`config.mk`:
```
export PLATFORM = asap7
export DESIGN_NAME = pr_role_quiesce_ctrl_flat
export DESIGN_NICKNAME = d
export VERILOG_FILES = /design/src/rtl/pr_role_quiesce_ctrl_if.sv /design/src/rtl/pr_role_quiesce_ctrl.sv /design/src/flat_wrapper.sv
export SDC_FILE = /design/constraint.sdc
export NUM_CORES = 1
export LEC_CHECK = 0
export ABC_AREA = 1
export BUFFER_PORTS_ARGS = -buffer_cell BUFx2_ASAP7_75t_R
export CAP_MARGIN = 10
export CORE_MARGIN = 2
export CORE_UTILIZATION = 55
export CORNER = WC
export CTS_CLUSTER_DIAMETER = 30
export DETAILED_ROUTE_END_ITERATION = 6
export GPL_ROUTABILITY_DRIVEN = 1
export GPL_TIMING_DRIVEN = 0
export PLACE_DENSITY = 0.78
export SLEW_MARGIN = 20
export SYNTH_ARGS = -nofsm -noshare
export SYNTH_HDL_FRONTEND = slang
export SYNTH_SLANG_ARGS = --single-unit
```
`constraint.sdc`:
```
# times in ps, capacitances in fF
create_clock -name CLK_IN_250 -period 840 [get_ports CLK_IN_250]
set_input_delay 84 -clock CLK_IN_250 [delete_from_list [all_inputs] [get_ports CLK_IN_250]]
set_output_delay 84 -clock CLK_IN_250 [all_outputs]
set_load 0.5 [all_outputs]
```
`src/rtl/pr_role_quiesce_ctrl_if.sv`:
```
`default_nettype none
// ============================================================================
// Module      : pr_role_quiesce_ctrl_if
// Description : Address-channel handshake and response-monitor bundle used by
//               the partial-reconfiguration quiesce controller.
//                 role_aw*/role_ar*  : role-facing side of the AW/AR valid/ready
//                 s_aw*/s_ar*        : static-facing side of the AW/AR valid/ready
//                 bvalid/bready      : write-response handshake (monitored only)
//                 rvalid/rready/rlast: read-data handshake (monitored only)
//               Modports:
//                 master : the quiesce controller (drives s_*valid, role_*ready)
//                 slave  : the surrounding role/static fabric
// Revision    : 1.0  initial release
// ============================================================================
interface pr_role_quiesce_ctrl_if;
   logic role_awvalid;
   logic role_awready;
   logic s_awvalid;
   logic s_awready;
   logic role_arvalid;
   logic role_arready;
   logic s_arvalid;
   logic s_arready;
   logic bvalid;
   logic bready;
   logic rvalid;
   logic rready;
   logic rlast;

   modport master (
      input  role_awvalid, s_awready, role_arvalid, s_arready,
      input  bvalid, bready, rvalid, rready, rlast,
      output s_awvalid, role_awready, s_arvalid, role_arready
   );

   modport slave (
      output role_awvalid, s_awready, role_arvalid, s_arready,
      output bvalid, bready, rvalid, rready, rlast,
      input  s_awvalid, role_awready, s_arvalid, role_arready
   );
endinterface
`default_nettype wire

```
`src/rtl/pr_role_quiesce_ctrl.sv`:
```
`default_nettype none
// ============================================================================
// Module      : pr_role_quiesce_ctrl
// Description : Sequences safe partial reconfiguration of one role's AXI4
//               master path. Sits on the AW/AR valid/ready pairs, tracks
//               outstanding writes/reads from the B and R (rlast) handshakes,
//               and on decouple_req blocks new addresses, drains, then raises
//               decouple and holds the role in reset.
// Ports       : CLK_IN_250    sole clock
//               AXI_RESET_N   synchronous active-low reset
//               axi           handshake bundle (master modport)
//               decouple_req  level request from static AXI-lite register
//               decouple      1 = static side isolates all role AXI signals
//               role_reset_n  active-low reset to the role
//               status        {timeout_flag, cnt_err, decouple}
// Options     : PR_QUIESCE_TIMEOUT_EN - when defined, BLOCK is bounded by
//               TIMEOUT_CYCLES and a forced decouple sets timeout_flag.
// Revision    : 1.0  initial release
// ============================================================================
module pr_role_quiesce_ctrl #(
   parameter int OUTS_W          = 4,
   parameter int RST_HOLD_CYCLES = 16,
   parameter int TIMEOUT_CYCLES  = 65535
) (
   input  logic                          CLK_IN_250,
   input  logic                          AXI_RESET_N,
   pr_role_quiesce_ctrl_if.master        axi,
   input  logic                          decouple_req,
   output logic                          decouple,
   output logic                          role_reset_n,
   output logic [2:0]                    status
);

   localparam logic [OUTS_W-1:0] CNT_MAX   = '1;
   localparam int                HOLD_W    = (RST_HOLD_CYCLES > 2) ? $clog2(RST_HOLD_CYCLES) : 1;
   localparam logic [HOLD_W-1:0] HOLD_LOAD = HOLD_W'(RST_HOLD_CYCLES - 1);

   typedef enum logic [1:0] {
      ST_RUN       = 2'd0,
      ST_BLOCK     = 2'd1,
      ST_DECOUPLED = 2'd2,
      ST_RELEASE   = 2'd3
   } state_t;

   state_t              state;
   state_t              state_nxt;
   logic [OUTS_W-1:0]   wr_cnt;
   logic [OUTS_W-1:0]   rd_cnt;
   logic                aw_hold;
   logic                ar_hold;
   logic                cnt_err;
   logic                timeout_flag;
   logic                tmo_hit;
   logic [HOLD_W-1:0]   hold_cnt;
   logic                por_busy;

   logic                block;
   logic                live;
   logic                pass_aw;
   logic                pass_ar;
   logic                aw_acc;
   logic                ar_acc;
   logic                b_done;
   logic                r_done;
   logic                drained;
   logic                enter_dec;

   // -------------------------------------------------------------------------
   // Address-channel gating. A valid already presented to the static side
   // (aw_hold/ar_hold) always passes so it is never withdrawn mid-handshake.
   // -------------------------------------------------------------------------
   assign block   = (state != ST_RUN);
   assign live    = (state == ST_RUN) || (state == ST_BLOCK);
   assign pass_aw = (!block && (wr_cnt != CNT_MAX)) || aw_hold;
   assign pass_ar = (!block && (rd_cnt != CNT_MAX)) || ar_hold;

   assign axi.s_awvalid    = axi.role_awvalid & pass_aw;
   assign axi.role_awready = axi.s_awready    & pass_aw;
   assign axi.s_arvalid    = axi.role_arvalid & pass_ar;
   assign axi.role_arready = axi.s_arready    & pass_ar;

   assign aw_acc = axi.s_awvalid & axi.s_awready;
   assign ar_acc = axi.s_arvalid & axi.s_arready;
   assign b_done = axi.bvalid & axi.bready;
   assign r_done = axi.rvalid & axi.rready & axi.rlast;

   assign drained   = (wr_cnt == '0) && (rd_cnt == '0) && !aw_hold && !ar_hold;
   assign enter_dec = (state == ST_BLOCK) && (state_nxt == ST_DECOUPLED);

   // -------------------------------------------------------------------------
   // State machine
   // -------------------------------------------------------------------------
   always_ff @(posedge CLK_IN_250) begin
      if (!AXI_RESET_N) begin
         state <= ST_RUN;
      end else begin
         state <= state_nxt;
      end
   end

   always_comb begin
      state_nxt = state;
      case (state)
         ST_RUN: begin
            if (decouple_req) state_nxt = ST_BLOCK;
         end
         ST_BLOCK: begin
            if (drained || tmo_hit)  state_nxt = ST_DECOUPLED;
            else if (!decouple_req)  state_nxt = ST_RUN;
         end
         ST_DECOUPLED: begin
            if (!decouple_req) state_nxt = ST_RELEASE;
         end
         ST_RELEASE: begin
            if (hold_cnt == '0) state_nxt = ST_RUN;
         end
         default: state_nxt = ST_RUN;
      endcase
   end

   // -------------------------------------------------------------------------
   // Outstanding counters. Simultaneous increment and decrement cancel; an
   // underflow attempt leaves the counter at zero and flags cnt_err. Counters
   // are frozen while decoupled and zeroed on entry to DECOUPLED.
   // -------------------------------------------------------------------------
   always_ff @(posedge CLK_IN_250) begin
      if (!AXI_RESET_N) begin
         wr_cnt  <= '0;
         rd_cnt  <= '0;
         aw_hold <= 1'b0;
         ar_hold <= 1'b0;
         cnt_err <= 1'b0;
      end else begin
         aw_hold <= enter_dec ? 1'b0 : (axi.s_awvalid & ~axi.s_awready);
         ar_hold <= enter_dec ? 1'b0 : (axi.s_arvalid & ~axi.s_arready);

         if (live && ((b_done && !aw_acc && (wr_cnt == '0)) ||
                      (r_done && !ar_acc && (rd_cnt == '0)))) begin
            cnt_err <= 1'b1;
         end

         if (enter_dec) begin
            wr_cnt <= '0;
            rd_cnt <= '0;
         end else if (live) begin
            if (aw_acc && !b_done) begin
               if (wr_cnt != CNT_MAX) wr_cnt <= wr_cnt + 1'b1;
            end else if (b_done && !aw_acc) begin
               if (wr_cnt != '0) wr_cnt <= wr_cnt - 1'b1;
            end

            if (ar_acc && !r_done) begin
               if (rd_cnt != CNT_MAX) rd_cnt <= rd_cnt + 1'b1;
            end else if (r_done && !ar_acc) begin
               if (rd_cnt != '0) rd_cnt <= rd_cnt - 1'b1;
            end
         end
      end
   end

   // -------------------------------------------------------------------------
   // Role reset hold. One down-counter serves both the power-on hold after
   // AXI_RESET_N and the post-release hold; DECOUPLED reloads it and ends any
   // power-on hold still running, since RELEASE provides its own full hold.
   // -------------------------------------------------------------------------
   always_ff @(posedge CLK_IN_250) begin
      if (!AXI_RESET_N) begin
         hold_cnt <= HOLD_LOAD;
         por_busy <= 1'b1;
      end else begin
         case (state)
            ST_DECOUPLED: begin
               hold_cnt <= HOLD_LOAD;
               por_busy <= 1'b0;
            end
            ST_RELEASE: begin
               if (hold_cnt != '0) hold_cnt <= hold_cnt - 1'b1;
            end
            default: begin
               if (por_busy) begin
                  if (hold_cnt == '0) por_busy <= 1'b0;
                  else                hold_cnt <= hold_cnt - 1'b1;
               end
            end
         endcase
      end
   end

   // -------------------------------------------------------------------------
   // Drain timeout
   // -------------------------------------------------------------------------
`ifdef PR_QUIESCE_TIMEOUT_EN
   localparam int TMO_W = $clog2(TIMEOUT_CYCLES + 1);

   logic [TMO_W-1:0] tmo_cnt;

   assign tmo_hit = (state == ST_BLOCK) && (tmo_cnt == TMO_W'(TIMEOUT_CYCLES - 1));

   always_ff @(posedge CLK_IN_250) begin
      if (!AXI_RESET_N) begin
         tmo_cnt      <= '0;
         timeout_flag <= 1'b0;
      end else begin
         if (state == ST_BLOCK) tmo_cnt <= tmo_cnt + 1'b1;
         else                   tmo_cnt <= '0;
         // A drain that completes on the last allowed cycle is not a timeout.
         if (tmo_hit && !drained) timeout_flag <= 1'b1;
      end
   end
`else
   // Without the timeout option BLOCK waits indefinitely; TIMEOUT_CYCLES is
   // referenced here only so the parameter stays part of the interface.
   logic unused_tmo;
   assign unused_tmo   = (TIMEOUT_CYCLES == 0);
   assign tmo_hit      = 1'b0;
   assign timeout_flag = 1'b0;
`endif

   // -------------------------------------------------------------------------
   // Outputs
   // -------------------------------------------------------------------------
   assign decouple     = (state == ST_DECOUPLED) || (state == ST_RELEASE);
   assign role_reset_n = live && !por_busy;
   assign status       = {timeout_flag, cnt_err, decouple};

endmodule
`default_nettype wire

```
`src/flat_wrapper.sv`:
```
// flat-port wrapper written by rule: the top's interface ports become plain ports
module pr_role_quiesce_ctrl_flat 
#(
   parameter int OUTS_W          = 4,
   parameter int RST_HOLD_CYCLES = 16,
   parameter int TIMEOUT_CYCLES  = 65535
)
  (CLK_IN_250, AXI_RESET_N, decouple_req, decouple, role_reset_n, status, axi_role_awvalid, axi_s_awready, axi_role_arvalid, axi_s_arready, axi_bvalid, axi_bready, axi_rvalid, axi_rready, axi_rlast, axi_s_awvalid, axi_role_awready, axi_s_arvalid, axi_role_arready);
  pr_role_quiesce_ctrl_if axi_i ();
  input  logic CLK_IN_250;
  input  logic AXI_RESET_N;
  input  logic decouple_req;
  output logic decouple;
  output logic role_reset_n;
  output logic [2:0] status;
  input wire logic [$bits(axi_i.role_awvalid)-1:0] axi_role_awvalid;
  input wire logic [$bits(axi_i.s_awready)-1:0] axi_s_awready;
  input wire logic [$bits(axi_i.role_arvalid)-1:0] axi_role_arvalid;
  input wire logic [$bits(axi_i.s_arready)-1:0] axi_s_arready;
  input wire logic [$bits(axi_i.bvalid)-1:0] axi_bvalid;
  input wire logic [$bits(axi_i.bready)-1:0] axi_bready;
  input wire logic [$bits(axi_i.rvalid)-1:0] axi_rvalid;
  input wire logic [$bits(axi_i.rready)-1:0] axi_rready;
  input wire logic [$bits(axi_i.rlast)-1:0] axi_rlast;
  output wire logic [$bits(axi_i.s_awvalid)-1:0] axi_s_awvalid;
  output wire logic [$bits(axi_i.role_awready)-1:0] axi_role_awready;
  output wire logic [$bits(axi_i.s_arvalid)-1:0] axi_s_arvalid;
  output wire logic [$bits(axi_i.role_arready)-1:0] axi_role_arready;
  assign axi_i.role_awvalid = axi_role_awvalid;
  assign axi_i.s_awready = axi_s_awready;
  assign axi_i.role_arvalid = axi_role_arvalid;
  assign axi_i.s_arready = axi_s_arready;
  assign axi_i.bvalid = axi_bvalid;
  assign axi_i.bready = axi_bready;
  assign axi_i.rvalid = axi_rvalid;
  assign axi_i.rready = axi_rready;
  assign axi_i.rlast = axi_rlast;
  assign axi_s_awvalid = axi_i.s_awvalid;
  assign axi_role_awready = axi_i.role_awready;
  assign axi_s_arvalid = axi_i.s_arvalid;
  assign axi_role_arready = axi_i.role_arready;
  pr_role_quiesce_ctrl #(.OUTS_W(OUTS_W), .RST_HOLD_CYCLES(RST_HOLD_CYCLES), .TIMEOUT_CYCLES(TIMEOUT_CYCLES)) u_core (.CLK_IN_250(CLK_IN_250), .AXI_RESET_N(AXI_RESET_N), .axi(axi_i), .decouple_req(decouple_req), .decouple(decouple), .role_reset_n(role_reset_n), .status(status));
endmodule
```
==> impl_metrics.toml, run 1 <==
[die]
core-area_um2 = 32.8
boundaryPins = 21
initial_core_util_pct = 57.6
dieArea_um2 = 97.1
rows = 21
die_h_um = 9.86
dieWidth_um = 9.86

[worst_setup_path]
cp_slowest_stage_delay_ps = 122
end_kind = "primary output"
crit_slowest_cell = "DFFHQNx1"
worstSetupPathType = "reg -> out"
start_kind = "flip-flop"
crit_chain = "NOR2x1 > AOI21x1 > OAI21x1 > INVx1 > BUFx2"
critical_path.max_fanout = 5
required_ps = 756
crit_arrival_ps = 388

[synthesis]
synth_cell_types = 26
seq_area_frac_synth_pct = 27.8
ys_warn_count = 1
synth_area_per_cell_um2 = 0.114
syn_area_um2 = 18.9
syn_nets = 180
synth_seq_cells = 18
synthCells = 166

[pwr]
clkPwrFrac_pct = 10.5
power.internal_mw = 0.0595
share_seq_of_total_power_pct = 33.8
p_comb_share_pct = 55.7
power.density_nw_per_um2 = 4770
p_switching_mw = 0.0442
power_switching_share_pct = 42.5
ir_drop_v = 0.00306
power_leakage_nw = 249

[layout]
n_antenna_cell = 0
layout-drive-gt1-share_pct = 30.2
area_growth_pct = 15.6
finish.net_count = 204
final_cell_area_um2 = 21.8

[place]
io_buffers = 19
gp_congestion = 0.487
placed_cell_area_um2 = 21.5
dp_hpwl_um = 280

[clocking]
holdBufCountCts = 0
cts_sinks = 18
postCtsSetupBuffers = 0
cts_root_buffer = "BUFx2"
clockBufferDepth = 2
numCtsBuffers = 3
path_clk_slew_ps = 53
cts_tree = "done"
ctsHtreeMaxLevel = 1
clk_latency_ps = 69
post_cts_resized = 0

[detailed_routing]
wl_m3_um = 160
drc_errors = 0
wl_per_cell_um = 1.40
wl_m2_um = 122
first_pass_iters = 2
ant_nets = 0
dr_wl_m4_um = 26
drtIter0Drc = 12
vias = 1320
post_drt_via_cell_ratio = 5.71
drt-total-wl_um = 323

[sta]
period_share_pct = 56.2
maxSlewViolCount = 0
slew_headroom_pct = 62.3
setup_violations = 0
setup_tns_ps = 0
finClkSkew_ps = 7.89
tightest_slew_ps = 121
rsz0062_at_grt = "no"
period_needed_ps = 472
max_freq_ghz = 2.12
hold_viol = 0

[flow_run]
cap_viol_max_count = 0

[grt]
grt_usage_pct = 4.29
grt_max_degree = 11
overflow = 0
grt_pass1_wl_um = 563
grt_pass1_vias = 1334

[min_path]
hold_path.class = "in -> reg"

[status]
status = "finished, final reports clean"
[cells in the mapped netlist]
library cell  number  area, um2
AND2x2            11      0.962
AND3x1             6      0.525
AND4x1             1      0.102
AO21x1             8      0.700
AOI21x1           17       1.98
BUFx2              3      0.219
BUFx3              1     0.0875
BUFx6f             1      0.146
DFFHQNx1          18       5.25
FAx1               2      0.408
INVx1             33       1.44
INVx2              1     0.0583
NAND2x1           11      0.962
NAND2x2            1      0.146
NAND3x1            1      0.160
NOR2x1            12       1.05
NOR2x2             1      0.146
NOR3x1             2      0.321
NOR3x2             2      0.583
OA211x2            1      0.117
OA21x2             9      0.919
OAI21x1           13       1.52
OR2x2              1     0.0875
OR3x1              7      0.612
TIELOx1            1     0.0437
XOR2x2             2      0.321
[cells by family after synthesis]
group	count (synthesis)	synth area share [%]
simple gates	56	30.0
compound gates	48	27.7
buf+inv	39	10.4
flops	18	27.8
xor+xnor	2	1.70
fa+ha+maj	2	2.16
other cells	1	0.232
[worst paths after layout]
path	start	to	slack, ps	depth (start not counted)
min reg2reg	u_core.cnt_err	u_core.cnt_err	101	2
max	u_core.rd_cnt[1]	axi_s_arvalid	368	5
min	AXI_RESET_N	u_core.por_busy	35	2
max reg2reg	u_core.rd_cnt[1]	u_core.rd_cnt[2]	377	9
[power groups by stage]
stage               Sequential [mW]  Clock, mW  Combinational [mW]
CTS                          0.0352     0.0111              0.0584
finish                       0.0351     0.0109              0.0579
detailed placement           0.0361          0              0.0582
floorplan                    0.0355          0              0.0504
global route                 0.0355     0.0118              0.0612
global placement             0.0360          0              0.0573
[per-stage QoR]
step,hold slack [ps],cells,setup slack (ps),util [%],total power [mW]
5_1_grt,32.9,231,349,66.6,0.109
4_1_cts,34.1,231,367,66.6,0.105
6_report,35.1,231,368,66.6,0.104
2_1_floorplan,77.3,166,410,-,0.0859
3_3_place_gp,101,227,385,65.6,0.0932
3_5_place_dp,103,227,379,65.6,0.0943
[placed cells by master (no fill, tap or decap), types with 6 or more instances in the layout]
master    synthesis  final
INVx1            33     33
BUFx2             3     25
DFFHQNx1         18     18
AOI21x1          17     17
OAI21x1          13     13
NOR2x1           12     12
NAND2x1          11     11
AND2x2           11     11
OA21x2            9      9
AO21x1            8      8
OR3x1             7      7
AND3x1            6      6
[worst max-delay path: cells and delay by family (launching register included)]
kind,cells,cell delay (ps)
AOI/OAI and AO/OA,2,84
buffers and inverters,2,72
and+or+nand+nor,1,42
DFF,1,122
[flip-flops by register name (all words and copies together), names as in the netlist]
name and count:
u_core.rd_cnt 4, u_core.state 2, u_core.ar_hold 1, u_core.por_busy 1, u_core.aw_hold 1, u_core.hold_cnt 4, u_core.wr_cnt 4, u_core.cnt_err 1
[metal layers]
layer / GRT usage [%] / part of all wire [%]
M2: 8.53 / 38
M3: 8.86 / 50
M7: 0 / 0
M5: 1.30 / 4.0
M6: 0 / 0
M4: 2.10 / 8.0
[cell type report]
| cell class | count | area, um2 |
|---|---|---|
| plain buffers | 5 | 0.452 |
| clock buffers | 4 | 0.335 |
| fillers | 192 | 10.9 |
| inverters | 34 | 1.50 |
| multi-input cells | 108 | 11.6 |
| flip-flops and latches | 18 | 5.25 |
| well taps | 42 | 1.22 |
| tie cells | 1 | 0.0437 |
| repair buffers | 19 | 1.39 |
No activity file was read; power rests on OpenSTA's default activity.
==> run 2, diff against run 1 <==
--- a/config.mk
+++ b/config.mk
@@ -9,7 +9,7 @@
 export BUFFER_PORTS_ARGS = -buffer_cell BUFx2_ASAP7_75t_R
 export CAP_MARGIN = 10
 export CORE_MARGIN = 2
-export CORE_UTILIZATION = 55
+export CORE_UTILIZATION = 52
 export CORNER = WC
 export CTS_CLUSTER_DIAMETER = 30
 export DETAILED_ROUTE_END_ITERATION = 6
==> constraint.sdc (replaced) <==
# times in ps, capacitances in fF
create_clock -name CLK_IN_250 -period 410 [get_ports CLK_IN_250]
set_input_delay 41 -clock CLK_IN_250 [delete_from_list [all_inputs] [get_ports CLK_IN_250]]
set_output_delay 41 -clock CLK_IN_250 [all_outputs]
set_load 0.5 [all_outputs]
==> impl_metrics.toml, run 2 (synthesis results as in run 1) <==
[status]
status = "finished with violations"
violations = "setup timing"

[place]
dp_hpwl_um = 273
place_ws_ps = -49.9
gp_congestion = 0.527
io_buffers = 19

[die]
die_h_um = 10.0
core-area_um2 = 33.7
dieArea_um2 = 100
boundaryPins = 21
initial_core_util_pct = 56.0
rows = 21
dieWidth_um = 10.0

[layout]
reg_top3 = "u_core.hold_cnt (4), u_core.rd_cnt (4), u_core.wr_cnt (4)"
layout-drive-gt1-share_pct = 42.8
register_area_um2 = 5.25
area_growth_pct = 30.3
fill_cells = 178
finish.net_count = 237
final_common_cell = "BUFx2"
multi_input_area_um2 = 11.7
final_cell_mix = "BUFx2, INVx1, DFFHQNx1"
n_antenna_cell = 0

[pwr]
power.density_nw_per_um2 = 9840
power_mw = 0.242
power_leakage_nw = 309
ir_drop_v = 0.00319

[sta]
period_share_pct = 103
finClkSkew_ps = 5.79
maxSlewViolCount = 0
hold_viol = 0
slew_headroom_pct = 63.1
setup_violations = 7
rsz0062_at_grt = "yes"
timing.final.ws_setup_ps = -11.6
period_needed_ps = 422
tightest_slew_ps = 118
max_freq_ghz = 2.37

[detailed_routing]
post_drt_via_cell_ratio = 5.74
ant_nets = 0
vias = 1515
wl_per_cell_um = 1.39
first_pass_iters = 2
drc_errors = 0
drt-total-wl_um = 366
drtIter0Drc = 9

[grt]
grt_use_m2_pct = 10.1
gr-usage-m3_pct = 9.06
overflow = 0
grt_pass1_vias = 1426
grt_max_degree = 11
grtUsagem4_pct = 2.35
grt_pass1_wl_um = 623
grt_usage_pct = 4.67
busiest_layer = "M2"

[clocking]
clk_latency_ps = 69
ctsHtreeMaxLevel = 1
clockBufferDepth = 2
numCtsBuffers = 3
cts_tree = "done"
cts_root_buffer = "BUFx2"
path_clk_slew_ps = 52
cts_sinks = 18

[worst_setup_path]
required_ps = 459
worstSetupPathType = "reg -> reg"
end_kind = "flip-flop"
critical_path.max_fanout = 7
start_kind = "flip-flop"
crit_arrival_ps = 470

[flow_run]
cap_viol_max_count = 0

[min_path]
hold_path.class = "in -> reg"
-- run 2: cell types whose count changed in the layout (fill, tap and decap cells not counted), sizes merged --
| cell | previous run | this run |
|---|---|---|
| BUF | 28 | 61 |
-- run 2: metal layers --
layer	vias to the layer above	wire (um)
M1	631	-
M7	-	0
M3	74	178
M2	800	140
M6	0	0
M5	0	6
M4	10	40
-- run 2: power by group --
group / internal, mW / switching, mW
sequential: 0.0603 / 0.00763
clock: 0.00935 / 0.0137
combinational: 0.0719 / 0.0787
-- run 2: path summary, 6_finish.rpt --
| kind | startpoint | slack (ps) | cells after the start | to |
|---|---|---|---|---|
| worst max-delay path | u_core.state[1] | -12 | 10 | u_core.rd_cnt[3] |
| worst min-delay path | decouple_req | 3 | 3 | u_core.state[0] |
| worst max register to register | u_core.state[1] | -12 | 10 | u_core.rd_cnt[3] |
| worst min register to register | u_core.cnt_err | 100 | 2 | u_core.cnt_err |
-- run 2: critical path, stage by stage, from the launching register on --
cell and delay (ps):
DFFHQNx1 90, BUFx6f 34, NAND2x2 21, AOI21x1 24, OAI21x1 48, OAI21x1 32, AOI21x1 27, OAI21x1 52
OAI21x1 34, NAND2x1 20, NOR2x1 18
-- run 2: timing repair --
item | 4_1_cts | 5_1_grt
hold buffers | 1 | 0
setup buffers | 22 | 10
cloned | 0 | 0
endpoints found under the setup margin | 9 | 9
endpoints found under the hold margin | 1 | 0
gates resized for setup | 4 | 5
pin swaps | 11 | 12
-- run 2: final cells by class --
type | count | share of cell area, %
tie cells | 1 | 0.178
repair buffers | 52 | 16.2
flip-flops and latches | 18 | 21.4
plain buffers | 5 | 1.84
well taps | 42 | 4.98
inverters | 34 | 6.35
clock buffers | 4 | 1.36
multi-input cells | 108 | 47.7
-- run 2: through the flow --
step / hold slack, ps / utilization [%] / instances / TNS, ps / cell area, um2
2_1_floorplan: 34.3 / - / 166 / -47.1 / 18.9
3_3_place_gp: 71.0 / 63.9 / 227 / -241 / 21.5
3_5_place_dp: 70.6 / 63.9 / 227 / -298 / 21.5
4_1_cts: 2.48 / 70.2 / 254 / -51.1 / 23.6
5_1_grt: 0.0909 / 73.0 / 264 / -197 / 24.6
6_report: 3.30 / 73.0 / 264 / -53.4 / 24.6
==> run 3, diff against run 2 <==
--- a/config.mk
+++ b/config.mk
@@ -8,7 +8,7 @@
 export ABC_AREA = 1
 export BUFFER_PORTS_ARGS = -buffer_cell BUFx2_ASAP7_75t_R
 export CAP_MARGIN = 10
-export CORE_MARGIN = 2
+export CORE_MARGIN = 2.5
 export CORE_UTILIZATION = 52
 export CORNER = WC
 export CTS_CLUSTER_DIAMETER = 30
@@ -16,6 +16,7 @@
 export GPL_ROUTABILITY_DRIVEN = 1
 export GPL_TIMING_DRIVEN = 0
 export PLACE_DENSITY = 0.78
+export SETUP_SLACK_MARGIN = 20.0
 export SLEW_MARGIN = 20
 export SYNTH_ARGS = -nofsm -noshare
 export SYNTH_HDL_FRONTEND = slang
==> impl_metrics.toml, run 3 (synthesis results as in run 1) <==
[die]
initial_core_util_pct = 56.0
rows = 21
dieWidth_um = 11.0
dieArea_um2 = 122
die_h_um = 11.0
core-area_um2 = 33.7
boundaryPins = 21

[layout]
n_antenna_cell = 0
finish.net_count = 240
fin_cells = 267
final_cell_mix = "BUFx2, INVx1, DFFHQNx1"
reg_top3 = "u_core.hold_cnt (4), u_core.rd_cnt (4), u_core.wr_cnt (4)"
layout-drive-gt1-share_pct = 44.4
final_common_cell = "BUFx2"
final_util_pct = 74.2
area_growth_pct = 32.5

[worst_setup_path]
worstSetupPathType = "reg -> reg"
required_ps = 457
r2r_slack_ps = -9
r2r-end = "u_core.rd_cnt[0]"
reg2reg_depth = 9
crit_arrival_ps = 466
end_kind = "flip-flop"
worstReg2RegStart = "u_core.state[1]"
crit_path_end = "u_core.rd_cnt[0]"
critical_path.max_fanout = 7
startpoint = "u_core.state[1]"
start_kind = "flip-flop"

[sta]
maxSlewViolCount = 0
tightest_slew_ps = 112
finClkSkew_ps = 7.00
max_freq_ghz = 2.38
slew_headroom_pct = 64.9
hold_viol = 0
setup_violations = 7
rsz0062_at_grt = "yes"
period_share_pct = 102
timing.final.ws_setup_ps = -9.30
period_needed_ps = 419

[min_path]
whs_path_depth = 3
hold_path.class = "in -> reg"

[clocking]
clockBufferDepth = 2
cts_sinks = 18
path_clk_slew_ps = 53
clk_latency_ps = 69
numCtsBuffers = 3
ctsHtreeMaxLevel = 1
cts_root_buffer = "BUFx2"
cts_tree = "done"

[place]
gp_congestion = 0.488
io_buffers = 19
dp.cells = 227
place_ws_ps = -49.7
dp_hpwl_um = 280

[detailed_routing]
ant_nets = 0
drtIter0Drc = 20
first_pass_iters = 2
wl_per_cell_um = 1.47
drc_errors = 0
post_drt_via_cell_ratio = 5.67
vias = 1515
drt-total-wl_um = 393

[status]
status = "finished with violations"
violations = "setup timing"

[grt]
grt_pass1_wl_um = 631
grt_usage_pct = 3.91
grt_pass1_vias = 1460
overflow = 0
grt_max_degree = 11

[pwr]
power.density_nw_per_um2 = 9830
ir_drop_v = 0.00313
power_mw = 0.246
power_leakage_nw = 318

[flow_run]
cap_viol_max_count = 0
-- run 3: worst min-delay path by stage --
stage | from | to | slack (ps)
6_report | AXI_RESET_N | u_core.por_busy | 14
5_1_grt | AXI_RESET_N | u_core.por_busy | 9
4_1_cts | AXI_RESET_N | u_core.por_busy | 11
3_5_place_dp | AXI_RESET_N | u_core.por_busy | 72
3_3_place_gp | AXI_RESET_N | u_core.por_busy | 72
2_1_floorplan | AXI_RESET_N | u_core.por_busy | 34
-- run 3: per-layer routing --
metal	part of all wire, %	up-vias	wire length [um]	GRT usage [%]
M7	0	-	0	0
M6	0	0	0	0
M5	3.8	0	15	1.60
M4	8.9	12	35	1.31
M3	49	80	192	7.71
M2	38	785	149	8.38
M1	-	638	-	-
-- run 3: timing repair --
item	CTS	global route
resized for setup	10	8
endpoints found under the setup margin	9	13
pin swaps	20	13
endpoints found under the hold margin	3	0
setup buffers	24	10
hold buffers	2	0
-- run 3: report_power, final --
| group | switching [mW] | internal [mW] | total, mW | leakage (nW) |
|---|---|---|---|---|
| Sequential | 0.00786 | 0.0603 | 0.0682 | 51.2 |
| Clock | 0.0134 | 0.00934 | 0.0228 | 4.71 |
| Combinational | 0.0805 | 0.0740 | 0.155 | 262 |
| Total | 0.102 | 0.144 | 0.246 | 318 |
-- run 3: per-stage QoR --
step                instance area [um2]  hold WS, ps  TNS, ps
floorplan                          18.9         34.3    -47.1
global placement                   21.5         72.1     -234
detailed placement                 21.5         72.0     -275
CTS                                24.1         10.8    -49.1
global route                       25.0         9.39     -223
finish                             25.0         13.9    -40.6
-- run 3: layout make-up --
type,instances,area [um2]
Tap cell,42,1.22
Clock buffer,4,0.335
Buffer,5,0.481
Tie cell,1,0.0437
Sequential cell,18,5.25
Inverter,34,1.62
Fill cell,162,8.69
Multi-Input combinational cell,108,11.7
Timing Repair Buffer,55,4.30
-- run 3: worst max-delay path: stages, from the launching register on --
cell,delay (ps)
DFFHQNx1,90
BUFx6f,35
NAND2x2,21
AOI21x1,25
OAI21x1,49
OAI21x1,33
AOI21x1,27
OAI21x1,48
AO21x1,49
AOI21x1,19
